===== src/rtl/axi_lsu_master_if.sv =====
`default_nettype none
// ============================================================================
// axi_lsu_master_if : AXI4-Lite bus bundle between the load/store unit and data memory
// Revision: 1.0
// ============================================================================
interface axi_lsu_master_if #(
   parameter int ADDR_WIDTH = 32,
   parameter int DATA_WIDTH = 32
);
   logic                    M_AXI_AWVALID;
   logic                    M_AXI_AWREADY;
   logic [ADDR_WIDTH-1:0]   M_AXI_AWADDR;
   logic [2:0]              M_AXI_AWPROT;
   logic                    M_AXI_WVALID;
   logic                    M_AXI_WREADY;
   logic [DATA_WIDTH-1:0]   M_AXI_WDATA;
   logic [DATA_WIDTH/8-1:0] M_AXI_WSTRB;
   logic                    M_AXI_BVALID;
   logic                    M_AXI_BREADY;
   logic [1:0]              M_AXI_BRESP;
   logic                    M_AXI_ARVALID;
   logic                    M_AXI_ARREADY;
   logic [ADDR_WIDTH-1:0]   M_AXI_ARADDR;
   logic [2:0]              M_AXI_ARPROT;
   logic                    M_AXI_RVALID;
   logic                    M_AXI_RREADY;
   logic [DATA_WIDTH-1:0]   M_AXI_RDATA;
   logic [1:0]              M_AXI_RRESP;

   modport master (
      output M_AXI_AWVALID, M_AXI_AWADDR, M_AXI_AWPROT,
      output M_AXI_WVALID, M_AXI_WDATA, M_AXI_WSTRB,
      output M_AXI_BREADY,
      output M_AXI_ARVALID, M_AXI_ARADDR, M_AXI_ARPROT,
      output M_AXI_RREADY,
      input  M_AXI_AWREADY, M_AXI_WREADY, M_AXI_BVALID, M_AXI_BRESP,
      input  M_AXI_ARREADY, M_AXI_RVALID, M_AXI_RDATA, M_AXI_RRESP
   );

   modport slave (
      input  M_AXI_AWVALID, M_AXI_AWADDR, M_AXI_AWPROT,
      input  M_AXI_WVALID, M_AXI_WDATA, M_AXI_WSTRB,
      input  M_AXI_BREADY,
      input  M_AXI_ARVALID, M_AXI_ARADDR, M_AXI_ARPROT,
      input  M_AXI_RREADY,
      output M_AXI_AWREADY, M_AXI_WREADY, M_AXI_BVALID, M_AXI_BRESP,
      output M_AXI_ARREADY, M_AXI_RVALID, M_AXI_RDATA, M_AXI_RRESP
   );
endinterface
`default_nettype wire


===== src/rtl/axi_lsu_master.sv =====
`default_nettype none
// ============================================================================
// axi_lsu_master : RV32I load/store request to single AXI4-Lite transaction
// Revision: 1.0
// ============================================================================
module axi_lsu_master #(
   parameter int ADDR_WIDTH = 32,
   parameter int DATA_WIDTH = 32
) (
   input  wire                   CLK,
   input  wire                   RSTn,
   input  wire                   req_valid,
   output logic                  req_ready,
   input  wire                   req_we,
   input  wire  [2:0]            req_funct3,
   input  wire  [ADDR_WIDTH-1:0] req_addr,
   input  wire  [DATA_WIDTH-1:0] req_wdata,
   output logic                  rsp_valid,
   output logic [DATA_WIDTH-1:0] rsp_rdata,
   output logic                  rsp_err,
   output logic                  busy,
   axi_lsu_master_if.master      m_axi
);

   typedef enum logic [2:0] {
      S_IDLE       = 3'd0,
      S_WRITE      = 3'd1,
      S_WRITE_RESP = 3'd2,
      S_READ_ADDR  = 3'd3,
      S_READ_DATA  = 3'd4,
      S_RESP       = 3'd5
   } state_t;

   state_t                r_state;
   logic [2:0]            r_funct3;
   logic [1:0]            r_off;
   logic [ADDR_WIDTH-1:0] r_addr;
   logic [DATA_WIDTH-1:0] r_wdata;
   logic [3:0]            r_wstrb;
   logic                  r_awvalid;
   logic                  r_wvalid;
   logic                  r_bready;
   logic                  r_arvalid;
   logic                  r_rready;
   logic                  r_rsp_valid;
   logic                  r_rsp_err;
   logic [DATA_WIDTH-1:0] r_rsp_rdata;

   logic                  w_misaligned;
   logic                  w_illegal;
   logic                  w_req_err;
   logic [3:0]            w_strb;
   logic [DATA_WIDTH-1:0] w_wdata;
   logic [DATA_WIDTH-1:0] w_shifted;
   logic [DATA_WIDTH-1:0] w_load;

   always_comb begin
      w_misaligned = ((req_funct3[1:0] == 2'b01) && req_addr[0]) ||
                     ((req_funct3[1:0] == 2'b10) && (req_addr[1:0] != 2'b00));
      if (req_we)
         w_illegal = req_funct3[2] || (req_funct3[1:0] == 2'b11);
      else
         w_illegal = (req_funct3 == 3'b011) || (req_funct3 == 3'b110) || (req_funct3 == 3'b111);
      w_req_err = w_misaligned || w_illegal;
   end

   // Sub-word stores replicate the lane so the strobe alone selects the bytes.
   always_comb begin
      w_strb  = 4'b1111;
      w_wdata = req_wdata;
      case (req_funct3[1:0])
         2'b00: begin
            w_strb  = 4'b0001 << req_addr[1:0];
            w_wdata = {4{req_wdata[7:0]}};
         end
         2'b01: begin
            w_strb  = 4'b0011 << req_addr[1:0];
            w_wdata = {2{req_wdata[15:0]}};
         end
         default: ;
      endcase
   end

   always_comb begin
      w_shifted = m_axi.M_AXI_RDATA >> {r_off, 3'b000};
      case (r_funct3)
         3'b000:  w_load = {{24{w_shifted[7]}}, w_shifted[7:0]};
         3'b001:  w_load = {{16{w_shifted[15]}}, w_shifted[15:0]};
         3'b100:  w_load = {24'd0, w_shifted[7:0]};
         3'b101:  w_load = {16'd0, w_shifted[15:0]};
         default: w_load = w_shifted;
      endcase
   end

   always_ff @(posedge CLK or negedge RSTn) begin
      if (!RSTn) begin
         r_state     <= S_IDLE;
         r_funct3    <= 3'd0;
         r_off       <= 2'd0;
         r_addr      <= '0;
         r_wdata     <= '0;
         r_wstrb     <= 4'd0;
         r_awvalid   <= 1'b0;
         r_wvalid    <= 1'b0;
         r_bready    <= 1'b0;
         r_arvalid   <= 1'b0;
         r_rready    <= 1'b0;
         r_rsp_valid <= 1'b0;
         r_rsp_err   <= 1'b0;
         r_rsp_rdata <= '0;
      end else begin
         case (r_state)
            S_IDLE: begin
               if (req_valid) begin
                  r_funct3 <= req_funct3;
                  r_off    <= req_addr[1:0];
                  if (w_req_err) begin
                     r_state     <= S_RESP;
                     r_rsp_valid <= 1'b1;
                     r_rsp_err   <= 1'b1;
                     r_rsp_rdata <= '0;
                  end else if (req_we) begin
                     r_addr    <= {req_addr[ADDR_WIDTH-1:2], 2'b00};
                     r_wdata   <= w_wdata;
                     r_wstrb   <= w_strb;
                     r_awvalid <= 1'b1;
                     r_wvalid  <= 1'b1;
                     r_state   <= S_WRITE;
                  end else begin
                     r_addr    <= {req_addr[ADDR_WIDTH-1:2], 2'b00};
                     r_arvalid <= 1'b1;
                     r_state   <= S_READ_ADDR;
                  end
               end
            end
            S_WRITE: begin
               // AW and W retire independently; move on once neither is pending.
               if (m_axi.M_AXI_AWREADY) r_awvalid <= 1'b0;
               if (m_axi.M_AXI_WREADY)  r_wvalid  <= 1'b0;
               if ((!r_awvalid || m_axi.M_AXI_AWREADY) && (!r_wvalid || m_axi.M_AXI_WREADY)) begin
                  r_bready <= 1'b1;
                  r_state  <= S_WRITE_RESP;
               end
            end
            S_WRITE_RESP: begin
               if (m_axi.M_AXI_BVALID) begin
                  r_bready    <= 1'b0;
                  r_rsp_valid <= 1'b1;
                  r_rsp_err   <= (m_axi.M_AXI_BRESP != 2'b00);
                  r_rsp_rdata <= '0;
                  r_state     <= S_RESP;
               end
            end
            S_READ_ADDR: begin
               if (m_axi.M_AXI_ARREADY) begin
                  r_arvalid <= 1'b0;
                  r_rready  <= 1'b1;
                  r_state   <= S_READ_DATA;
               end
            end
            S_READ_DATA: begin
               if (m_axi.M_AXI_RVALID) begin
                  r_rready    <= 1'b0;
                  r_rsp_valid <= 1'b1;
                  r_rsp_err   <= (m_axi.M_AXI_RRESP != 2'b00);
                  r_rsp_rdata <= (m_axi.M_AXI_RRESP != 2'b00) ? '0 : w_load;
                  r_state     <= S_RESP;
               end
            end
            S_RESP: begin
               r_rsp_valid <= 1'b0;
               r_state     <= S_IDLE;
            end
            default: r_state <= S_IDLE;
         endcase
      end
   end

   assign req_ready = (r_state == S_IDLE);
   assign busy      = (r_state != S_IDLE);
   assign rsp_valid = r_rsp_valid;
   assign rsp_err   = r_rsp_err;
   assign rsp_rdata = r_rsp_rdata;

   assign m_axi.M_AXI_AWVALID = r_awvalid;
   assign m_axi.M_AXI_AWADDR  = r_addr;
   assign m_axi.M_AXI_AWPROT  = 3'b000;
   assign m_axi.M_AXI_WVALID  = r_wvalid;
   assign m_axi.M_AXI_WDATA   = r_wdata;
   assign m_axi.M_AXI_WSTRB   = r_wstrb;
   assign m_axi.M_AXI_BREADY  = r_bready;
   assign m_axi.M_AXI_ARVALID = r_arvalid;
   assign m_axi.M_AXI_ARADDR  = r_addr;
   assign m_axi.M_AXI_ARPROT  = 3'b000;
   assign m_axi.M_AXI_RREADY  = r_rready;

endmodule
`default_nettype wire


===== src/flat_wrapper.sv =====
// flat-port wrapper written by rule: the top's interface ports become plain ports
module axi_lsu_master_flat 
#(
   parameter int ADDR_WIDTH = 32,
   parameter int DATA_WIDTH = 32
)
  (CLK, RSTn, req_valid, req_ready, req_we, req_funct3, req_addr, req_wdata, rsp_valid, rsp_rdata, rsp_err, busy, m_axi_M_AXI_AWVALID, m_axi_M_AXI_AWADDR, m_axi_M_AXI_AWPROT, m_axi_M_AXI_WVALID, m_axi_M_AXI_WDATA, m_axi_M_AXI_WSTRB, m_axi_M_AXI_BREADY, m_axi_M_AXI_ARVALID, m_axi_M_AXI_ARADDR, m_axi_M_AXI_ARPROT, m_axi_M_AXI_RREADY, m_axi_M_AXI_AWREADY, m_axi_M_AXI_WREADY, m_axi_M_AXI_BVALID, m_axi_M_AXI_BRESP, m_axi_M_AXI_ARREADY, m_axi_M_AXI_RVALID, m_axi_M_AXI_RDATA, m_axi_M_AXI_RRESP);
  axi_lsu_master_if #(.ADDR_WIDTH(ADDR_WIDTH), .DATA_WIDTH(DATA_WIDTH)) m_axi_i ();
  input  wire CLK;
  input  wire RSTn;
  input  wire req_valid;
  output logic req_ready;
  input  wire req_we;
  input  wire  [2:0] req_funct3;
  input  wire  [ADDR_WIDTH-1:0] req_addr;
  input  wire  [DATA_WIDTH-1:0] req_wdata;
  output logic rsp_valid;
  output logic [DATA_WIDTH-1:0] rsp_rdata;
  output logic rsp_err;
  output logic busy;
  output wire logic [$bits(m_axi_i.M_AXI_AWVALID)-1:0] m_axi_M_AXI_AWVALID;
  output wire logic [$bits(m_axi_i.M_AXI_AWADDR)-1:0] m_axi_M_AXI_AWADDR;
  output wire logic [$bits(m_axi_i.M_AXI_AWPROT)-1:0] m_axi_M_AXI_AWPROT;
  output wire logic [$bits(m_axi_i.M_AXI_WVALID)-1:0] m_axi_M_AXI_WVALID;
  output wire logic [$bits(m_axi_i.M_AXI_WDATA)-1:0] m_axi_M_AXI_WDATA;
  output wire logic [$bits(m_axi_i.M_AXI_WSTRB)-1:0] m_axi_M_AXI_WSTRB;
  output wire logic [$bits(m_axi_i.M_AXI_BREADY)-1:0] m_axi_M_AXI_BREADY;
  output wire logic [$bits(m_axi_i.M_AXI_ARVALID)-1:0] m_axi_M_AXI_ARVALID;
  output wire logic [$bits(m_axi_i.M_AXI_ARADDR)-1:0] m_axi_M_AXI_ARADDR;
  output wire logic [$bits(m_axi_i.M_AXI_ARPROT)-1:0] m_axi_M_AXI_ARPROT;
  output wire logic [$bits(m_axi_i.M_AXI_RREADY)-1:0] m_axi_M_AXI_RREADY;
  input wire logic [$bits(m_axi_i.M_AXI_AWREADY)-1:0] m_axi_M_AXI_AWREADY;
  input wire logic [$bits(m_axi_i.M_AXI_WREADY)-1:0] m_axi_M_AXI_WREADY;
  input wire logic [$bits(m_axi_i.M_AXI_BVALID)-1:0] m_axi_M_AXI_BVALID;
  input wire logic [$bits(m_axi_i.M_AXI_BRESP)-1:0] m_axi_M_AXI_BRESP;
  input wire logic [$bits(m_axi_i.M_AXI_ARREADY)-1:0] m_axi_M_AXI_ARREADY;
  input wire logic [$bits(m_axi_i.M_AXI_RVALID)-1:0] m_axi_M_AXI_RVALID;
  input wire logic [$bits(m_axi_i.M_AXI_RDATA)-1:0] m_axi_M_AXI_RDATA;
  input wire logic [$bits(m_axi_i.M_AXI_RRESP)-1:0] m_axi_M_AXI_RRESP;
  assign m_axi_M_AXI_AWVALID = m_axi_i.M_AXI_AWVALID;
  assign m_axi_M_AXI_AWADDR = m_axi_i.M_AXI_AWADDR;
  assign m_axi_M_AXI_AWPROT = m_axi_i.M_AXI_AWPROT;
  assign m_axi_M_AXI_WVALID = m_axi_i.M_AXI_WVALID;
  assign m_axi_M_AXI_WDATA = m_axi_i.M_AXI_WDATA;
  assign m_axi_M_AXI_WSTRB = m_axi_i.M_AXI_WSTRB;
  assign m_axi_M_AXI_BREADY = m_axi_i.M_AXI_BREADY;
  assign m_axi_M_AXI_ARVALID = m_axi_i.M_AXI_ARVALID;
  assign m_axi_M_AXI_ARADDR = m_axi_i.M_AXI_ARADDR;
  assign m_axi_M_AXI_ARPROT = m_axi_i.M_AXI_ARPROT;
  assign m_axi_M_AXI_RREADY = m_axi_i.M_AXI_RREADY;
  assign m_axi_i.M_AXI_AWREADY = m_axi_M_AXI_AWREADY;
  assign m_axi_i.M_AXI_WREADY = m_axi_M_AXI_WREADY;
  assign m_axi_i.M_AXI_BVALID = m_axi_M_AXI_BVALID;
  assign m_axi_i.M_AXI_BRESP = m_axi_M_AXI_BRESP;
  assign m_axi_i.M_AXI_ARREADY = m_axi_M_AXI_ARREADY;
  assign m_axi_i.M_AXI_RVALID = m_axi_M_AXI_RVALID;
  assign m_axi_i.M_AXI_RDATA = m_axi_M_AXI_RDATA;
  assign m_axi_i.M_AXI_RRESP = m_axi_M_AXI_RRESP;
  axi_lsu_master #(.ADDR_WIDTH(ADDR_WIDTH), .DATA_WIDTH(DATA_WIDTH)) u_core (.CLK(CLK), .RSTn(RSTn), .req_valid(req_valid), .req_ready(req_ready), .req_we(req_we), .req_funct3(req_funct3), .req_addr(req_addr), .req_wdata(req_wdata), .rsp_valid(rsp_valid), .rsp_rdata(rsp_rdata), .rsp_err(rsp_err), .busy(busy), .m_axi(m_axi_i));
endmodule

===== config.mk =====
export PLATFORM = asap7
export DESIGN_NAME = axi_lsu_master_flat
export DESIGN_NICKNAME = d
export VERILOG_FILES = /design/src/rtl/axi_lsu_master_if.sv /design/src/rtl/axi_lsu_master.sv /design/src/flat_wrapper.sv
export SDC_FILE = /design/constraint.sdc
export NUM_CORES = 1
export LEC_CHECK = 0
export BUFFER_PORTS_ARGS = -buffer_cell BUFx4_ASAP7_75t_R
export CAP_MARGIN = 25
export CORE_MARGIN = 3
export CORE_UTILIZATION = 29
export CORNER = WC
export CTS_CLUSTER_DIAMETER = 25
export DETAILED_ROUTE_END_ITERATION = 10
export PLACE_DENSITY_LB_ADDON = 0.25
export SLEW_MARGIN = 15
export SYNTH_ARGS = -nofsm -noshare
export SYNTH_HDL_FRONTEND = slang
export SYNTH_SLANG_ARGS = --single-unit

===== constraint.sdc =====
# times in ps, capacitances in fF
create_clock -name CLK -period 860 [get_ports CLK]
set_input_delay 172 -clock CLK [delete_from_list [all_inputs] [get_ports CLK]]
set_output_delay 172 -clock CLK [all_outputs]
set_load 1 [all_outputs]

==> metrics.csv, run 1 <==
metric;value;unit
outcome;completed;
drt_iter0_markers;119;
final_hold_viol_count;0;
grt_usage;6.10;%
clock-sinks;113;
via_count;7482;
dp.cells;1151;
grt_pass1_vias;6963;
n_antenna_cell;0;
p_seq_share;30.2;%
fin_total_pwr;768;uW
fp.coreArea;324;sq um
avgViaCountPerCell;6.32;
crit_type;register to register;
ant_nets;0;
maxSlewViolCount;0;
switching_share;34.7;%
htree_levels;4;
cts_setup_buffers;0;
fmax;1.64;GHz
clk_path_buf_depth;2;
fin_crit_sh;71.1;%
post-route-min-period;612;ps
fin_worst_skew;8.01;ps
cts_resized;0;
drv_cap;0;
wl_per_cell;2.55;um
yosys.cell_count.top_type;INVx1;
ir_drop;0.00123;V
wirelength;3020;um
start_util;29.7;%
cts_buffers;17;
dp_hpwl;2460;um
gp_congestion;0.556;
path_clk_slew;22;ps
cellPowerDensity;5900;nW/um^2
cts_tree;done;
drt_first_pass_iters;4;
internal-power;500;uW
p_sw;266;uW
ys_async_sr_fraction;100;%
areaGrowthSynthToFinish;35.0;%
die-area;587;sq um
die-width;24.2;um
synth_cell_type_count;36;
final_net_count;1152;
rsz0062_at_grt;no;
ys_ff_latch;113;
syn-cell-area;96.3;sq um
whs;46.0;ps
clock_tree.root_cell;BUFx4;
grt_pass1_wl;4360;um
ios;259;
power.leakage;1410;nW
drc;0;
clk_latency;125;ps
syn_area_per_cell;0.132;sq um
crit_fanout;28;
instances_no_fill;1183;
yosys.area.top_type;DFFASRHQNx1;
fin_util;40.1;%
grt_start_max_net_pins;76;
hold_buffers;0;
die_y;24.2;um
min_path_type;input port to async pin;
power.share.clock;17.8;%
synthFlopType;DFFASRHQNx1;
setup_violations;0;
worst_pin_slew;254;ps
portBuffers;248;
drive_gt1_share;38.4;%
grt-ovfl-total;0;
crit_arrival;723;ps
ys_seq_area_share;44.5;%
synth_warnings;1;
ys_top_cells_by_area;DFFASRHQNx1, INVx1, AO21x1;
synthTopCellsByCount;INVx1, DFFASRHQNx1, AO21x1, BUFx2, NAND2x1;
relSlewSlack;20.5;%
num_rows;66;
final.setup.tns;0;ps
start_kind;register;
required;971;ps
cp-end-kind;register;
syn_inst;731;
comb_power_share;52.0;%
synth_top_area_share;44.5;%
[power groups by stage]
stage | logic, mW | clock network, mW | registers [mW]
final | 0.399 | 0.137 | 0.232
after global routing | 0.426 | 0.144 | 0.236
after CTS | 0.407 | 0.139 | 0.232
after detailed placement | 0.406 | 0 | 0.234
after global placement | 0.404 | 0 | 0.235
after floorplan | 0.275 | 0 | 0.225
[worst max-delay path, cell delays in order (launching register included)]
cell and delay, ps:
DFFASRHQNx1 142, AND3x1 76, AND2x2 75, AND3x1 150
BUFx2 84, OA211x2 48, AOI21x1 14
[metal layers]
metal / up-vias / global-route usage [%] / wire (um)
M7: - / 0 / 0
M5: 4 / 3.91 / 319
M2: 3986 / 11.6 / 1020
M4: 159 / 5.53 / 520
M3: 501 / 9.64 / 1150
M1: 2832 / - / -
M6: 0 / 0 / 0
[state kept, by name, indices dropped and copies added, names as in the netlist, 2 cells and up]
register,flops
u_core.m_axi.M_AXI_WDATA,32
u_core.rsp_rdata,32
u_core.m_axi.M_AXI_ARADDR,30
u_core.m_axi.M_AXI_WSTRB,4
u_core.r_funct3,3
u_core.r_state,3
u_core.r_off,2
[through the flow]
step / cell area [sq um] / worst slack, ps
final: 130 / 248
after global routing: 130 / 228
after CTS: 129 / 255
after detailed placement: 124 / 191
after global placement: 124 / 196
after floorplan: 102 / 370
[logic make-up after synthesis]
family                 share of synthesized area (%)
buffers and inverters                           14.0
AO/OA/AOI/OAI                                   26.8
AND/OR/NAND/NOR                                 14.7
flip-flops                                      44.5
other                                         0.0908
[placed cells by master, fill, tap and decap left out, drive strengths merged]
master     count
OAI21          4
AO221          2
AND2          31
TIEHI        113
OR4            2
OA211         34
OAI22         18
NOR2          38
OR3            4
AO33           1
AO32           8
NAND3          1
NOR3           3
AOI22          2
OR5            1
AOI221         1
AND3           5
OA21          19
AOI21         28
DFFASRHQN    113
BUF          285
OA31           8
OA33           9
AO21          73
INV          151
TIELO         10
NAND2         59
AO22          17
OR2           11
[worst paths after layout]
| check | start | cells past startpoint | to | slack [ps] |
|---|---|---|---|---|
| setup / recovery | u_core.r_state[1] | 6 | u_core.m_axi.M_AXI_WDATA[23] | 248 |
| hold / removal | RSTn | 1 | u_core.m_axi.M_AXI_WDATA[14] | 46 |
| setup reg to reg | u_core.r_state[1] | 6 | u_core.m_axi.M_AXI_WDATA[23] | 248 |
| hold reg to reg | u_core.rsp_rdata[7] | 1 | u_core.rsp_rdata[7] | 82 |
| max in group asynchronous | RSTn | 3 | u_core.rsp_rdata[16] | 618 |
| min in group CLK | u_core.rsp_rdata[7] | 1 | u_core.rsp_rdata[7] | 82 |
[area by class of cell]
type / count / area, sq um
Clock buffer: 27 / 4.72
Clock inverter: 3 / 0.219
Fill cell: 1646 / 194
Inverter: 148 / 6.49
Multi-Input combinational cell: 379 / 39.9
Sequential cell: 113 / 42.8
Tap cell: 132 / 3.85
Tie cell: 123 / 5.38
Timing Repair Buffer: 258 / 26.6
No activity file was read; power rests on OpenSTA's default activity.
==> run 2: changes to the inputs <==
==> constraint.sdc (replaced) <==
# times in ps, capacitances in fF
create_clock -name CLK -period 621 [get_ports CLK]
set_input_delay 124.2 -clock CLK [delete_from_list [all_inputs] [get_ports CLK]]
set_output_delay 124.2 -clock CLK [all_outputs]
set_load 1 [all_outputs]
==> metrics.csv, run 2 (synthesized netlist as in run 1, its figures left out) <==
metric;value;unit;change
placed_cell_area;125;sq um;+0.63%
cts_buffers;17;;unchanged
portBuffers;248;;unchanged
whs;28.2;ps;-17.9 ps
drive_gt1_share;38.9;%;+0.47 points
setup_slack;95.5;ps;-153 ps
wirelength;3050;um;+0.96%
gp_congestion;0.561;;+0.86%
areaGrowthSynthToFinish;35.3;%;
clk_latency;122;ps;-2 ps
grt_start_max_net_pins;59;;-22%
fp.coreArea;324;sq um;unchanged
instances_no_fill;1191;;+0.68%
cts_resized;0;;unchanged
post-route-min-period;526;ps;-86.0 ps
via_count;7528;;+0.61%
start_util;29.7;%;unchanged
reg2reg_from;u_core.r_state[0];;
grt-ovfl-total;0;;unchanged
reg2reg_slack;95;ps;-153 ps
crit_fanout;17;;-39%
worst_pin_slew;222;ps;-32.2 ps
wl_m3;1180;um;+1.9%
maxSlewViolCount;0;;unchanged
final.setup.tns;0;ps;unchanged
required;708;ps;-263 ps
min_path_type;input port to async pin;;
drv_cap;0;;unchanged
clock-sinks;113;;unchanged
path_clk_slew;22;ps;about the same
outcome;completed;;
wl_m2;1000;um;-1.9%
dr.max_layer_used;M5;;
rsz0062_at_grt;no;;
drc;0;;unchanged
final_hold_viol_count;0;;unchanged
dp_hpwl;2490;um;+1.3%
grt_pass1_vias;6985;;+0.32%
cts_tree;done;;
ff2ff_path_depth;5;;-1
layout_commonest_cell;BUFx4;;
fillers;1711;;+3.9%
cts_setup_buffers;0;;unchanged
dp.cells;1159;;+0.70%
hold_buffers;0;;unchanged
fin_crit_sh;84.6;%;+14 points
m4WireLength;553;um;+6.3%
fin_worst_skew;9.63;ps;+1.62 ps
final_net_count;1158;;+0.52%
die_y;24.2;um;unchanged
r2r-end;u_core.m_axi.M_AXI_ARADDR[13];;
die-width;24.2;um;unchanged
clk_path_buf_depth;2;;unchanged
avgViaCountPerCell;6.32;;about the same
grt_pass1_wl;4410;um;+1.2%
fin_total_pwr;1.07;mW;+39%
pre_cts_ws;101;ps;-90.6 ps
drt_iter0_markers;212;;+78%
grt_usage;6.13;%;+0.031 points
power.leakage;1410;nW;+0.46%
wl_per_cell;2.56;um;+0.28%
clock_tree.root_cell;BUFx4;;
num_rows;66;;unchanged
die-area;587;sq um;unchanged
ant_nets;0;;unchanged
crit_type;register to register;;
ir_drop;0.00214;V;+73%
htree_levels;4;;unchanged
cellPowerDensity;8200;nW/um^2;+39%
cp-end-kind;register;;
fin_util;40.2;%;+0.094 points
n_antenna_cell;0;;unchanged
crit_arrival;613;ps;-110 ps
drt_first_pass_iters;4;;unchanged
start_kind;register;;
relSlewSlack;30.6;%;+10 points
most-common-layout-cells;BUFx4, INVx1, DFFASRHQNx1, TIEHIx1, AO21x1;;
fmax;1.90;GHz;+16%
ios;259;;unchanged
setup_violations;0;;unchanged
fin_area;130;sq um;+0.24%
[run 2: power by group]
group | internal, mW | total [mW] | switching, mW
Combinational | 0.308 | 0.556 | 0.247
Clock | 0.120 | 0.193 | 0.0729
Sequential | 0.265 | 0.319 | 0.0546
Total | 0.693 | 1.07 | 0.374
[run 2: worst max path at each step]
| stage | from | to | slack (ps) | cells after the start |
|---|---|---|---|---|
| floorplan | u_core.r_off[0] | u_core.rsp_rdata[28] | 152 | 6 |
| global placement | u_core.r_state[0] | u_core.m_axi.M_AXI_ARADDR[10] | 104 | 5 |
| finish | u_core.r_state[0] | u_core.m_axi.M_AXI_ARADDR[13] | 95 | 5 |
| CTS | u_core.r_state[0] | u_core.m_axi.M_AXI_ARADDR[13] | 95 | 5 |
| global route | u_core.r_state[0] | u_core.m_axi.M_AXI_ARADDR[13] | 78 | 6 |
| detailed placement | u_core.r_state[0] | u_core.m_axi.M_AXI_ARADDR[13] | 101 | 5 |
[run 2: layer usage]
layer	vias to the layer above	global-route usage, %
M1	2847	-
M2	4076	11.4
M3	447	9.84
M4	158	5.91
M5	0	3.65
M6	0	0
M7	-	0
[run 2: cell type report]
cell class / instances / area (sq um) / area share (%)
Sequential cell: 113 / 42.8 / 32.9
Clock inverter: 7 / 0.554 / 0.425
Timing Repair Buffer: 264 / 26.8 / 20.5
Inverter: 148 / 6.49 / 4.98
Clock buffer: 25 / 4.55 / 3.49
Tie cell: 123 / 5.38 / 4.13
Multi-Input combinational cell: 379 / 39.9 / 30.6
Tap cell: 132 / 3.85 / 2.95
[run 2: critical path, cell delays in order (launching register included)]
cell and delay [ps]:
DFFASRHQNx1 128, AND3x1 74, AND2x2 75, AND2x2 96, BUFx2 74, AO21x1 38
==> run 3: changes to the inputs <==
==> constraint.sdc (replaced) <==
# times in ps, capacitances in fF
create_clock -name CLK -period 450 [get_ports CLK]
set_input_delay 90 -clock CLK [delete_from_list [all_inputs] [get_ports CLK]]
set_output_delay 90 -clock CLK [all_outputs]
set_load 1 [all_outputs]
==> metrics.csv, run 3 (synthesized netlist as in run 1, its figures left out) <==
metric;value;unit;change
n_antenna_cell;0;;unchanged
drt_first_pass_iters;4;;unchanged
fin_worst_skew;7.24;ps;-2.38 ps
fin_area;136;sq um;+4.0%
reg2reg_slack;14;ps;-82 ps
dp_hpwl;2550;um;+2.4%
crit_fanout;24;;+7
clock_tree.root_cell;BUFx4;;
drive_gt1_share;42.2;%;+3.3 points
via_count;7801;;+3.6%
power.leakage;1510;nW;+7.2%
crit_start;u_core.r_off[1];;
ant_nets;0;;unchanged
ios;259;;unchanged
crit_arrival;528;ps;-85 ps
worst_pin_slew;195;ps;-26.6 ps
post-route-min-period;436;ps;-89.1 ps
outcome;completed;;
path_clk_slew;22;ps;about the same
fp.coreArea;324;sq um;unchanged
die-width;24.2;um;unchanged
fin_util;41.8;%;+1.6 points
drt_iter0_markers;140;;-34%
cts_buffers;17;;unchanged
reg2reg_from;u_core.r_off[1];;
num_rows;66;;unchanged
min_path_type;input port to register;;
dp.cells;1185;;+2.2%
grt_pass1_wl;4490;um;+1.9%
clk_path_buf_depth;2;;unchanged
drc;0;;unchanged
final_net_count;1214;;+4.8%
crit_end;u_core.rsp_rdata[13];;
fmax;2.29;GHz;+20%
portBuffers;248;;unchanged
placed_cell_area;128;sq um;+2.2%
fin_total_pwr;1.51;mW;+42%
clk_latency;123;ps;about the same
wirelength;3090;um;+1.4%
start_util;29.7;%;unchanged
most-common-layout-cells;BUFx4, INVx1, DFFASRHQNx1, TIEHIx1, AO21x1;;
whs;9.92;ps;-18.3 ps
setup_violations;0;;unchanged
grt_usage;6.27;%;+0.14 points
rsz0062_at_grt;yes;;
cp-end-kind;register;;
fin_crit_sh;97.0;%;+12 points
die_y;24.2;um;unchanged
setup_slack;13.6;ps;-81.9 ps
relSlewSlack;38.9;%;+8.3 points
drv_cap;0;;unchanged
cts_tree;done;;
avgViaCountPerCell;6.26;;-1.0%
ir_drop;0.00285;V;+34%
layout_commonest_cell;BUFx4;;
wl_per_cell;2.48;um;-3.2%
final_hold_viol_count;0;;unchanged
gp_congestion;0.544;;-3.1%
start_kind;register;;
required;541;ps;-167 ps
areaGrowthSynthToFinish;40.8;%;
ff2ff_path_depth;7;;+2
grt_pass1_vias;7172;;+2.7%
pre_cts_ws;-0.183;ps;-101 ps
r2r-end;u_core.rsp_rdata[13];;
final.setup.tns;0;ps;unchanged
grt-ovfl-total;0;;unchanged
die-area;587;sq um;unchanged
fillers;1658;;-3.1%
htree_levels;4;;unchanged
maxSlewViolCount;0;;unchanged
clock-sinks;113;;unchanged
crit_type;register to register;;
cellPowerDensity;11200;nW/um^2;+36%
grt_start_max_net_pins;53;;-10%
instances_no_fill;1247;;+4.7%
run 3: critical path, cell delays in order (launching register included):
cell and delay (ps):
DFFASRHQNx1 112, BUFx3 48, BUFx6f 38, INVx1 57, AO21x1 39, AO22x1 39
AO21x1 30, AO22x1 34
run 3: where the power goes:
part	internal, mW	total, mW	switching [mW]
Sequential	0.365	0.437	0.0714
Combinational	0.453	0.809	0.354
Clock	0.161	0.268	0.107
run 3: timing repair:
item | in CTS | in global routing
setup buffers | 1 | 0
pin swaps | 0 | 2
hold endpoints to repair | 21 | 28
gates resized for setup | 1 | 6
hold buffers | 1 | 28
setup endpoints to repair | 1 | 2
run 3: worst min-delay path by stage:
| stage | from | endpoint | cells after the start |
|---|---|---|---|
| after floorplan | RSTn | u_core.m_axi.M_AXI_ARADDR[10] | 0 |
| after global placement | u_core.rsp_rdata[23] | u_core.rsp_rdata[23] | 1 |
| after detailed placement | u_core.rsp_rdata[24] | u_core.rsp_rdata[24] | 1 |
| after CTS | req_addr[6] | u_core.m_axi.M_AXI_ARADDR[6] | 2 |
| after global routing | req_addr[19] | u_core.m_axi.M_AXI_ARADDR[19] | 2 |
| final | req_addr[2] | u_core.m_axi.M_AXI_ARADDR[2] | 2 |
run 3: cell type report:
cell class / instances / area (sq um) / area share, %
flip-flops and latches: 113 / 42.8 / 31.6
clock buffers: 22 / 4.23 / 3.12
well taps: 132 / 3.85 / 2.84
clock inverters: 10 / 0.889 / 0.656
tie cells: 123 / 5.38 / 3.97
multi-input cells: 379 / 40.1 / 29.6
repair buffers: 320 / 31.8 / 23.4
inverters: 148 / 6.52 / 4.81
run 3: routing by layer:
| metal | wire, um | global-route usage, % | share of wire, % |
|---|---|---|---|
| M2 | 1050 | 12.2 | 34 |
| M3 | 1240 | 10.2 | 40 |
| M4 | 492 | 5.24 | 16 |
| M5 | 302 | 3.78 | 9.8 |
| M6 | 0 | 0 | 0 |
| M7 | 0 | 0 | 0 |
